`config.mk`:
```
export PLATFORM = asap7
export DESIGN_NAME = seq_divider
export DESIGN_NICKNAME = d
export VERILOG_FILES = /design/src/rtl/seq_divider.sv
export SDC_FILE = /design/constraint.sdc
export NUM_CORES = 1
export LEC_CHECK = 0
export ABC_CLOCK_PERIOD_IN_PS = 383
export BUFFER_PORTS_ARGS = -buffer_cell BUFx4_ASAP7_75t_R
export CORE_UTILIZATION = 36
export CORNER = TC
export DETAILED_ROUTE_END_ITERATION = 7
export PLACE_DENSITY = 0.63
export RECOVER_POWER = 100
export SKIP_CTS_REPAIR_TIMING = 1
export SYNTH_ARGS = -nofsm -noshare
export SYNTH_HDL_FRONTEND = slang
export SYNTH_SLANG_ARGS = --single-unit
```
`constraint.sdc`:
```
# times in ps, capacitances in fF
create_clock -name clk -period 383 [get_ports clk]
set_clock_uncertainty 10 [all_clocks]
set_input_delay 38.3 -clock clk [delete_from_list [all_inputs] [get_ports clk]]
set_output_delay 38.3 -clock clk [all_outputs]
set_load 2 [all_outputs]
```
`src/rtl/seq_divider.sv`:
```
// Multi-cycle restoring divider: one quotient bit per clock, MSB first, with
// valid/ready handshakes. Optional early exit under SEQ_DIVIDER_EARLY_EXIT_EN.
module seq_divider #(
    parameter int DW = 8,
    parameter int VW = 4
) (
    input  logic          clk,
    input  logic          rst,
    input  logic          in_valid,
    output logic          in_ready,
    input  logic [DW-1:0] dividend,
    input  logic [VW-1:0] divisor,
    output logic          out_valid,
    input  logic          out_ready,
    output logic [DW-1:0] quotient,
    output logic [VW-1:0] remainder,
    output logic          div_by_zero
);

    localparam int CW = (DW > 1) ? $clog2(DW) : 1;

    typedef enum logic [1:0] {IDLE, RUN, DONE} state_t;

    state_t        state_q, state_d;
    // Dividend bits leave from the top while quotient bits enter at the bottom.
    logic [DW-1:0] work_q, work_d;
    logic [VW-1:0] divisor_q, divisor_d;
    logic [VW:0]   prem_q, prem_d;
    logic [CW-1:0] cnt_q, cnt_d;
    logic [DW-1:0] quot_q, quot_d;
    logic [VW-1:0] rem_q, rem_d;
    logic          dbz_q, dbz_d;
    logic          out_valid_q, out_valid_d;
    logic          in_ready_q, in_ready_d;

    logic [VW+1:0] shifted;
    logic [VW+1:0] trial;
    logic          q_bit;
    logic          accept;
    logic          consume;
    logic          early;

    assign accept  = in_valid & in_ready_q;
    assign consume = out_valid_q & out_ready;

`ifdef SEQ_DIVIDER_EARLY_EXIT_EN
    assign early = (dividend < DW'(divisor));
`else
    assign early = 1'b0;
`endif

    // Top bit of shifted is always zero, so trial[VW+1] acts as the borrow.
    assign shifted = {prem_q, work_q[DW-1]};
    assign trial   = shifted - {2'b00, divisor_q};
    assign q_bit   = ~trial[VW+1];

    always_comb begin
        // NOTE: every signal gets a default first so no path leaves one unassigned and infers a latch.
        state_d   = state_q;
        work_d    = work_q;
        divisor_d = divisor_q;
        prem_d    = prem_q;
        cnt_d     = cnt_q;
        quot_d    = quot_q;
        rem_d     = rem_q;
        dbz_d     = dbz_q;

        case (state_q)
            IDLE: begin
                if (accept) begin
                    work_d    = dividend;
                    divisor_d = divisor;
                    if (divisor == '0) begin
                        quot_d  = '1;
                        rem_d   = '1;
                        dbz_d   = 1'b1;
                        state_d = DONE;
                    end else if (early) begin
                        quot_d  = '0;
                        rem_d   = dividend[VW-1:0];
                        dbz_d   = 1'b0;
                        state_d = DONE;
                    end else begin
                        prem_d  = '0;
                        cnt_d   = CW'(DW - 1);
                        dbz_d   = 1'b0;
                        state_d = RUN;
                    end
                end
            end
            RUN: begin
                prem_d = q_bit ? trial[VW:0] : shifted[VW:0];
                work_d = (work_q << 1) | DW'(q_bit);
                if (cnt_q == '0) begin
                    quot_d  = work_d;
                    rem_d   = prem_d[VW-1:0];
                    state_d = DONE;
                end else begin
                    cnt_d = cnt_q - CW'(1);
                end
            end
            DONE: begin
                if (consume) state_d = IDLE;
            end
            default: state_d = IDLE;
        endcase
    end

    // The result is presented one cycle after DONE is entered, and drops on the consuming edge.
    assign out_valid_d = (state_q == DONE) & ~consume;
    assign in_ready_d  = (state_d == IDLE);

    // NOTE: there is no storage array here, so every register takes a defined reset value.
    always_ff @(posedge clk or posedge rst) begin
        if (rst) begin
            state_q     <= IDLE;
            work_q      <= '0;
            divisor_q   <= '0;
            prem_q      <= '0;
            cnt_q       <= '0;
            quot_q      <= '0;
            rem_q       <= '0;
            dbz_q       <= 1'b0;
            out_valid_q <= 1'b0;
            in_ready_q  <= 1'b1;
        end else begin
            // NOTE: non-blocking assignments so every register samples pre-edge values.
            state_q     <= state_d;
            work_q      <= work_d;
            divisor_q   <= divisor_d;
            prem_q      <= prem_d;
            cnt_q       <= cnt_d;
            quot_q      <= quot_d;
            rem_q       <= rem_d;
            dbz_q       <= dbz_d;
            out_valid_q <= out_valid_d;
            in_ready_q  <= in_ready_d;
        end
    end

    assign in_ready    = in_ready_q;
    assign out_valid   = out_valid_q;
    assign quotient    = quot_q;
    assign remainder   = rem_q;
    assign div_by_zero = dbz_q;

endmodule

```
Yosys cells after proc, flatten, opt, wreduce, memory -nomap -nowiden
Index checks and enable logic that the tools add are counted.
{ "op_classes": {"reduce_logical": 10, "n_eq_ne": 7, "n_bitwise": 6, "muxes": 24, "add_sub_neg": 2} }
{ "op_table": {"columns": ["operator", "count"], "rows": [
  ["$mux 8", 4],
  ["$pmux 8 s2", 2],
  ["$mux 5", 3],
  ["$mux 4", 3],
  ["$ne 2x2->1 const B", 5],
  ["$pmux 5 s2", 1],
  ["$mux 3", 3],
  ["$mux 2", 4],
  ["$or 8x1->8", 1],
  ["$pmux 4 s2", 1],
  ["$reduce_and 4->1", 2],
  ["$pmux 2 s3", 1],
  ["$pmux 3 s2", 1],
  ["$sub 6x4->6", 1],
  ["$logic_not 2->1", 2],
  ["$logic_not 4->1", 1],
  ["$reduce_and 2->1", 2],
  ["$and 1x1->1", 3],
  ["$logic_not 3->1", 1],
  ["$reduce_and 3->1", 1],
  ["$sub 3x1->3 const B", 1],
  ["$eq 2x1->1 const B", 1],
  ["$eq 2x2->1 const B", 1],
  ["$not 1->1", 2],
  ["2 further kinds", 2]
]} }
{ "word_totals": {"in_bits": 16, "out_inout_bits": 15, "wordCells": 59, "ff_bits": 37} }

Depth between registers and ports, before layout
Gate-level depths: netlist of run 1.
{ "logic_depth": {"ltp_word": 5, "depth_mapped": 9, "depth_no_buf": 8} }

Least setup slack after synthesis of run 1
OpenSTA, ideal clock, no wires.
{ "synth_timing": {"path_type": "flip-flop to flip-flop", "startpoint": "register divisor_q[0]", "endpoint": "register prem_q[2]", "n_path_buf": 1, "stages_incl_launch_ff": 10, "slack_ps": 50.8, "t_arrival_ps": 300.1, "required_time_ps": 351.0, "cell_sequence": "DFFASRHQNx1 -> INVx1 -> AND2x2 -> FAx1 -> AO21x1 -> AO221x1 -> XOR2x2 -> BUFx6f -> OR2x2 -> AO32x1"} }
{ "synth_between": {"elab_chain_len": 3} }
{ "synth_rtl": {"columns": ["item", "line_no", "source"], "rows": [
  ["start, declared", "27", "logic [VW-1:0] divisor_q, divisor_d;"],
  ["start signal, assigned", "130", "divisor_q <= divisor_d;"],
  ["$sub 6x4->6", "54", "assign trial = shifted - {2'b00, divisor_q};"],
  ["$mux 5", "92", "prem_d = q_bit ? trial[VW:0] : shifted[VW:0];"],
  ["$pmux 5 s2", "68", "case (state_q)"],
  ["end signal, assigned", "131", "prem_q <= prem_d;"],
  ["end, declared", "28", "logic [VW:0] prem_q, prem_d;"]
]} }
No other way between the ends.
A chain may end at the register's enable or synchronous reset.

Worst setup path after layout of run 1
{ "layout_timing": {"startpoint": "register divisor_q[0]", "endpoint": "register rem_q[3] (netlist: remainder[3])"} }
{ "layout_between": {"elab_chain_len": 4} }
{ "layout_rtl": {"columns": ["item", "line_no", "source"], "rows": [
  ["$sub 6x4->6", "54", null],
  ["$mux 5", "92", null],
  ["$mux 4", "94", "if (cnt_q == '0) begin"],
  ["$pmux 4 s2", "68", null],
  ["end signal, assigned", "134", "rem_q <= rem_d;"],
  ["end, declared", "31", "logic [VW-1:0] rem_q, rem_d;"]
]} }
No other way between the ends. The select of a mux whose other input is x is not followed.

==> flow_summary.json, run 1 <==
{
  "drtAntennaViolNets": 0,
  "routed_via_density": 5.97,
  "grt.total_usage_pct": 5.63,
  "timing.final.ws_setup_ps": 38.7,
  "rsz0062_at_grt": "false",
  "relSlewSlack_pct": 58.0,
  "max_freq_mhz": 2900,
  "port_buffers": 30,
  "crit_path_start_kind": "flip-flop",
  "outcome": "completed",
  "crit_required_ps": 423,
  "fp.dieArea_um2": 121,
  "netlist_area_um2": 29.2,
  "rows": 33,
  "drt-total-wl_um": 536,
  "dr.first_iter.drc_count": 38,
  "grt_pass1_vias": 1870,
  "multi_input_area_um2": 12.7,
  "cp.arrival_ps": 384,
  "wl_per_cell_um": 1.55,
  "syn_avg_cell_area_um2": 0.149,
  "holdWs_ps": 8.46,
  "finalSetupViolCount": 0,
  "grt_pass1_wl_um": 885,
  "setup_tns_ps": 0,
  "cts_tree": "built",
  "worst_setup_path_end_kind": "flip-flop",
  "drive_above_1_share_pct": 35.4,
  "htreeDepth": 2,
  "diodes": 0,
  "synth_cells": 196,
  "grt.overflow.total": 0,
  "tightestPinTransition_ps": 134,
  "pre_cts_slack_ps": 45.3,
  "hold_violations": 0,
  "vias": 2067,
  "hold_class": "in -> async",
  "final_cell_mix": "DFFASRHQNx1, TIEHIx1, INVx1, BUFx4, BUFx2",
  "die_h_um": 11.0,
  "drc": 0,
  "drtPass1Iterations": 4,
  "place_congestion": 0.550,
  "initial_core_util_pct": 36.6,
  "grt_max_degree": 24,
  "core_um2": 79.9,
  "synth_seq_cells": 37,
  "slew_violations": 0,
  "ys.warnings.count": 1,
  "ir_drop_uv": 4070,
  "total_power_uw": 708,
  "clock_latency_ps": 53,
  "cts-root-buf": "BUFx2",
  "cts.path.max_buffers": 2,
  "ys_types": 34,
  "io_pins": 31,
  "cp_max_fo": 12,
  "area_growth_pct": 26.6,
  "dpl.hpwl_um": 415,
  "path_clk_slew_ps": 36,
  "fin_crit_sh_pct": 89.9,
  "ys_seq_area_share_pct": 48.0,
  "die-width_um": 11.0,
  "seq_area_um2": 14.0,
  "nets": 296,
  "leakagePower_uw": 0.0254,
  "powerDensity_nw_per_um2": 19200,
  "fillCellCount": 407,
  "path_class": "reg -> reg",
  "numCtsBuffers": 5,
  "maxCapViolCount": 0,
  "period_minus_slack_ps": 344,
  "cts.sinks": 37
}
-- state kept, by name, summed over array words and instances, names as in the netlist --
| name | flops |
|---|---|
| out_valid | 1 |
| prem_q | 5 |
| remainder | 4 |
| in_ready | 1 |
| state_q | 2 |
| quotient | 8 |
| work_q | 8 |
| cnt_q | 3 |
| divisor_q | 4 |
| div_by_zero | 1 |
-- metrics by stage --
step	cells	util (%)	instance area (µm²)
2_1_floorplan	232	-	30.8
3_3_place_gp	327	44.6	35.6
3_5_place_dp	327	44.6	35.6
4_1_cts	335	45.5	36.3
5_1_grt	346	46.3	37.0
6_report	346	46.3	37.0
-- logic make-up (layout without fill, tap and decap cells) --
logic type / Yosys count / after routing / share of synthesized area [%]
flip-flops: 37 / 37 / 48.0
AO/OA/AOI/OAI: 57 / 57 / 23.3
other: 1 / 37 / 0.150
XOR/XNOR: 5 / 5 / 2.75
adder cells (fa/ha/maj): 1 / 1 / 0.699
AND/OR/NAND/NOR: 53 / 53 / 17.1
buffers and inverters: 42 / 90 / 8.04
-- cell type report --
class	count	share of cell area [%]
clock buffers	6	1.46
multi-input cells	116	34.3
flip-flops and latches	37	37.9
well taps	66	5.21
tie cells	37	4.38
inverters	33	4.06
repair buffers	49	12.2
clock inverters	2	0.434
-- layer usage --
metal | vias up | track usage [%] | wire, µm
M6 | 0 | 0 | 0
M5 | 0 | 2.27 | 23
M4 | 21 | 2.08 | 48
M1 | 798 | - | -
M7 | - | 0 | 0
M3 | 111 | 10.6 | 253
M2 | 1137 | 12.8 | 211
-- worst max-delay path, stage by stage (launching register included) --
cell         delay (ps)
DFFASRHQNx1          66
INVx1                18
AND2x2               25
FAx1                 21
AO21x1               30
AO221x1              34
XOR2x2               46
OR5x1                51
OA211x2              38
-- cell usage after synthesis, drive strengths merged --
cell / number / share of area [%]
DFFASRHQN: 37 / 48
INV: 33 / 5.1
OA21: 16 / 5.6
AND3: 13 / 3.9
OR3: 10 / 3.0
AOI21: 9 / 3.6
AOI22: 9 / 4.5
BUF: 9 / 2.9
NAND2: 8 / 2.4
NOR2: 6 / 2.4
OA211: 6 / 2.4
AO21: 5 / 1.5
OR2: 5 / 1.5
AND2: 4 / 1.2
OR4: 4 / 1.4
XNOR2: 4 / 2.2
AO32: 3 / 1.2
AO221: 2 / 1.0
AO22: 2 / 0.90
OAI21: 2 / 0.80
AND4: 1 / 0.35
AOI221: 1 / 0.70
FA: 1 / 0.70
NAND3: 1 / 0.55
OA222: 1 / 0.60
OA22: 1 / 0.50
OR5: 1 / 0.40
TIEHI: 1 / 0.15
XOR2: 1 / 0.55
-- report_power, final --
part | internal (µW) | switching (µW)
Clock | 24.4 | 39.7
Combinational | 204 | 199
Sequential | 194 | 48.1
Total | 422 | 287
-- final timing paths --
path                           endpoint  slack (ps)  cells after the start          from
hold reg to reg             quotient[7]          45                      1   quotient[7]
hold / removal             divisor_q[0]           8                      2           rst
max in group asynchronous     prem_q[2]         243                      3           rst
setup reg to reg           remainder[3]          39                      8  divisor_q[0]
min in group clk              out_valid          12                      3     out_ready
setup / recovery           remainder[3]          39                      8  divisor_q[0]
Note: power is estimated with default switching activity, not from simulation.
==> run 2: changes to the inputs <==
--- a/config.mk
+++ b/config.mk
@@ -5,7 +5,7 @@
 export SDC_FILE = /design/constraint.sdc
 export NUM_CORES = 1
 export LEC_CHECK = 0
-export ABC_CLOCK_PERIOD_IN_PS = 383
+export ABC_CLOCK_PERIOD_IN_PS = 370
 export BUFFER_PORTS_ARGS = -buffer_cell BUFx4_ASAP7_75t_R
 export CORE_UTILIZATION = 36
 export CORNER = TC
==> constraint.sdc (replaced) <==
# times in ps, capacitances in fF
create_clock -name clk -period 370 [get_ports clk]
set_clock_uncertainty 10 [all_clocks]
set_input_delay 37 -clock clk [delete_from_list [all_inputs] [get_ports clk]]
set_output_delay 37 -clock clk [all_outputs]
set_load 2 [all_outputs]
==> run 2 against run 1 <==
Design area grew 0.16%. Sequential power grew 4%. Critical path depth is the same.
==> flow_summary.json, run 2 (synthesis results as in run 1) <==
{
  "tightestPinTransition_ps": 130,
  "leakagePower_uw": 0.0254,
  "die-width_um": 11.0,
  "place_congestion": 0.545,
  "setup_tns_ps": 0,
  "grt_pass1_wl_um": 925,
  "grt_max_degree": 25,
  "multi_input_area_um2": 12.7,
  "cts_tree": "built",
  "fillCellCount": 430,
  "fp.dieArea_um2": 121,
  "drc": 0,
  "reg2reg_from": "divisor_q[0]",
  "p_seq_share_pct": 33.8,
  "numCtsBuffers": 5,
  "port_buffers": 30,
  "dr.first_iter.drc_count": 36,
  "die_h_um": 11.0,
  "drt-total-wl_um": 552,
  "drtPass1Iterations": 4,
  "routed_via_density": 6.00,
  "crit_required_ps": 410,
  "clockPowerShare_pct": 10.5,
  "max_freq_mhz": 2920,
  "nets": 295,
  "path_clk_slew_ps": 35,
  "reg2reg_slack_ps": 27,
  "cp_max_fo": 12,
  "pre_cts_slack_ps": 32.5,
  "worst_setup_path_end_kind": "flip-flop",
  "drive_above_1_share_pct": 35.1,
  "clock_latency_ps": 53,
  "cp.arrival_ps": 383,
  "dpl.hpwl_um": 424,
  "drtAntennaViolNets": 0,
  "reg2reg_depth": 8,
  "htreeDepth": 2,
  "ir_drop_uv": 4250,
  "final_cell_mix": "DFFASRHQNx1, TIEHIx1, INVx1, BUFx4, BUFx2",
  "pwr-share-comb_pct": 55.7,
  "finalSetupViolCount": 0,
  "relSlewSlack_pct": 59.3,
  "powerDensity_nw_per_um2": 20200,
  "slew_violations": 0,
  "timing.rr.end": "remainder[3]",
  "cts.path.max_buffers": 2,
  "rsz0062_at_grt": "false",
  "wl_m4_um": 40,
  "intPower_uw": 447,
  "cts.sinks": 37,
  "io_pins": 31,
  "grt.overflow.total": 0,
  "rows": 33,
  "grt_pass1_vias": 1959,
  "wl_per_cell_um": 1.60,
  "p_sw_uw": 300,
  "fin_util_pct": 46.3,
  "grt.total_usage_pct": 5.89,
  "seq_area_um2": 14.0,
  "total_power_uw": 747,
  "crit_path_start_kind": "flip-flop",
  "outcome": "completed",
  "swShare_pct": 40.1,
  "highest_layer": "M5",
  "area_growth_pct": 26.8,
  "initial_core_util_pct": 36.6,
  "hold_class": "in -> async",
  "fin_crit_sh_pct": 92.6,
  "vias": 2071,
  "wl_m2_um": 228,
  "path_class": "reg -> reg",
  "route.m3.wl_um": 262,
  "maxCapViolCount": 0,
  "hold_violations": 0,
  "core_um2": 79.9,
  "timing.final.ws_setup_ps": 27.3,
  "diodes": 0,
  "period_minus_slack_ps": 343,
  "cts-root-buf": "BUFx2"
}
run 2: stage by stage:
| stage | hold WS, ps | instances | cell area, µm² |
|---|---|---|---|
| 6_report | 5.32 | 345 | 37.0 |
| 5_1_grt | 5.56 | 345 | 37.0 |
| 4_1_cts | -5.52 | 334 | 36.4 |
| 3_5_place_dp | 48.1 | 326 | 35.5 |
| 3_3_place_gp | 47.9 | 326 | 35.5 |
| 2_1_floorplan | 37.7 | 232 | 30.8 |
run 2: critical path, cell delays in order (launching register included):
cell and delay (ps):
DFFASRHQNx1 67, INVx1 18, AND2x2 25, FAx1 21, AO21x1 30, AO221x1 34, XOR2x2 46, OR5x1 50
OA211x2 38
run 2: worst max path at each step:
stage,start,to,slack [ps],depth (start not counted)
after floorplan,divisor_q[0],prem_q[2],38,9
after global placement,divisor_q[0],remainder[3],37,8
after detailed placement,divisor_q[0],remainder[3],32,8
after CTS,divisor_q[0],remainder[3],26,8
after global routing,divisor_q[0],remainder[3],18,8
final,divisor_q[0],remainder[3],27,8
run 2: power groups by stage:
stage	combinational [µW]	sequential (µW)	clock, µW
floorplan	354	253	0
global placement	413	257	0
detailed placement	415	258	0
CTS	417	253	79.7
global route	433	257	82.8
finish	416	252	78.7
run 2: per-layer routing:
metal | track usage [%] | up-vias
M6 | 0 | 0
M2 | 13.4 | 1163
M1 | - | 796
M4 | 2.21 | 21
M3 | 11.0 | 91
M5 | 2.30 | 0
M7 | 0 | -
run 2: area by class of cell:
| class | instances | area share (%) |
|---|---|---|
| Inverter | 33 | 4.06 |
| Clock inverter | 1 | 0.236 |
| Clock buffer | 7 | 2.09 |
| Sequential cell | 37 | 37.9 |
| Tap cell | 66 | 5.20 |
| Timing Repair Buffer | 48 | 11.9 |
| Tie cell | 37 | 4.37 |
| Multi-Input combinational cell | 116 | 34.2 |
==> run 3: changes to the inputs <==
--- a/config.mk
+++ b/config.mk
@@ -7,10 +7,11 @@
 export LEC_CHECK = 0
 export ABC_CLOCK_PERIOD_IN_PS = 370
 export BUFFER_PORTS_ARGS = -buffer_cell BUFx4_ASAP7_75t_R
-export CORE_UTILIZATION = 36
+export CORE_UTILIZATION = 30
 export CORNER = TC
+export CTS_CLUSTER_SIZE = 8
 export DETAILED_ROUTE_END_ITERATION = 7
-export PLACE_DENSITY = 0.63
+export PLACE_DENSITY = 0.56
 export RECOVER_POWER = 100
 export SKIP_CTS_REPAIR_TIMING = 1
 export SYNTH_ARGS = -nofsm -noshare
==> run 3 against run 2 <==
Sequential power about the same. Critical endpoint unchanged. Power down 1.1%. Critical path type unchanged. Combinational power about the same. First-iteration DRC count up 44%. Utilization down 7.3 points.
==> flow_summary.json, run 3 (synthesis results as in run 1) <==
{
  "diodes": 0,
  "multi_input_area_um2": 12.7,
  "drc": 0,
  "use_m3_pct": 10.2,
  "crit_path_start_kind": "flip-flop",
  "dpl.hpwl_um": 435,
  "hold_class": "in -> reg",
  "place_congestion": 0.539,
  "rsz0062_at_grt": "false",
  "initial_core_util_pct": 30.6,
  "drtAntennaViolNets": 0,
  "worstPathCellList": "INVx1 > AND2x2 > FAx1 > AO21x1 > AO221x1 > XOR2x2 > OR5x1 > OA211x2",
  "p_seq_share_pct": 34.2,
  "relSlewSlack_pct": 51.3,
  "port_buffers": 30,
  "final_cell_mix": "DFFASRHQNx1, TIEHIx1, INVx1, BUFx4, BUFx2",
  "maxCapViolCount": 0,
  "ir_drop_uv": 3920,
  "io_pins": 31,
  "critPathBufInv": 1,
  "outcome": "completed",
  "htreeDepth": 2,
  "endpoint": "remainder[3]",
  "period_minus_slack_ps": 348,
  "path_clk_slew_ps": 41,
  "worst_path_max_delay_cell": "DFFASRHQNx1",
  "cp_top_family": "compound AO/OA/AOI/OAI gates",
  "wl_per_cell_um": 1.62,
  "cp_max_fo": 12,
  "tightestPinTransition_ps": 156,
  "grt_pass1_wl_um": 934,
  "fin_crit_sh_pct": 94.1,
  "cts.sinks": 37,
  "nets": 295,
  "pwr-share-comb_pct": 56.1,
  "clock_latency_ps": 55,
  "instances_no_fill": 351,
  "cts_tree": "built",
  "holdWs_ps": 9.48,
  "drive_above_1_share_pct": 35.1,
  "finalSetupViolCount": 0,
  "cts-root-buf": "BUFx2",
  "intPower_uw": 438,
  "fp.dieArea_um2": 141,
  "area_growth_pct": 27.8,
  "reg2reg_from": "divisor_q[0]",
  "worst_setup_path_end_kind": "flip-flop",
  "cts.path.max_buffers": 2,
  "vias": 2073,
  "grt.total_usage_pct": 5.28,
  "leakagePower_uw": 0.0253,
  "timing.rr.end": "remainder[3]",
  "grt_util_m4_pct": 1.77,
  "busiest_layer": "M2",
  "swShare_pct": 40.8,
  "numCtsBuffers": 5,
  "fillCellCount": 494,
  "setup_tns_ps": 0,
  "routed_via_density": 5.91,
  "crit_start": "divisor_q[0]",
  "powerDensity_nw_per_um2": 19800,
  "grt_pass1_vias": 1932,
  "grt.overflow.total": 0,
  "cp.arrival_ps": 388,
  "critPathMaxStageDelay_ps": 67,
  "rows": 36,
  "p_sw_uw": 301,
  "dr.first_iter.drc_count": 52,
  "grt_max_degree": 22,
  "core_um2": 95.5,
  "clockPowerShare_pct": 9.7,
  "max_freq_mhz": 2870,
  "crit_required_ps": 410,
  "reg2reg_slack_ps": 22,
  "die-width_um": 11.9,
  "drt-total-wl_um": 569,
  "seq_area_um2": 14.0,
  "crit_cells": 8,
  "reg2reg_depth": 8,
  "drtPass1Iterations": 3,
  "m2_usage_pct": 11.9,
  "path_class": "reg -> reg",
  "slew_violations": 0,
  "hold_violations": 0,
  "dp.cells": 332,
  "die_h_um": 11.9
}
## run 3: cell types whose count changed in the layout (fill, tap and decap cells not counted), sizes merged
cell,previous run,this run
CKINVDC,0,1
BUF,55,54
## run 3: worst min-delay path by stage
stage           startpoint      endpoint  slack (ps)  cells after the start
2_1_floorplan   divisor[0]  divisor_q[0]          38                      1
3_3_place_gp   quotient[3]   quotient[3]          47                      1
3_5_place_dp   quotient[0]   quotient[0]          48                      1
4_1_cts        dividend[5]     work_q[5]          -9                      2
5_1_grt        dividend[5]     work_q[5]           5                      3
6_report       dividend[5]     work_q[5]           9                      3
## run 3: area by class of cell
type	instances	area share, %
multi-input cells	116	34.0
clock buffers	6	1.52
inverters	33	4.03
flip-flops and latches	37	37.6
clock inverters	2	1.06
well taps	72	5.63
tie cells	37	4.34
repair buffers	48	11.9
## run 3: per-stage QoR
stage	worst slack, ps	util (%)	power [µW]	area (µm²)
2_1_floorplan	37.8	-	607	30.8
3_3_place_gp	37.0	37.4	672	35.7
3_5_place_dp	31.2	37.4	673	35.7
4_1_cts	22.3	38.4	743	36.7
5_1_grt	9.42	39.1	770	37.3
6_report	21.9	39.1	739	37.3
## run 3: power groups by stage
stage | clock network (µW) | logic, µW | registers [µW]
2_1_floorplan | 0 | 354 | 253
3_3_place_gp | 0 | 414 | 258
3_5_place_dp | 0 | 415 | 258
4_1_cts | 73.6 | 416 | 253
5_1_grt | 77.3 | 435 | 257
6_report | 72.0 | 414 | 253
## run 3: layer usage
metal | share of wire (%) | wire length (µm) | vias up
M1 | - | - | 796
M5 | 3.9 | 22 | 0
M4 | 6.9 | 39 | 23
M7 | 0 | 0 | -
M6 | 0 | 0 | 0
M3 | 48 | 275 | 85
M2 | 41 | 232 | 1169
## run 3: worst register-to-register path: stages (launching register included)
cell and delay [ps]:
DFFASRHQNx1 67, INVx1 19, AND2x2 25, FAx1 22, AO21x1 30, AO221x1 35, XOR2x2 46, OR5x1 51
OA211x2 38
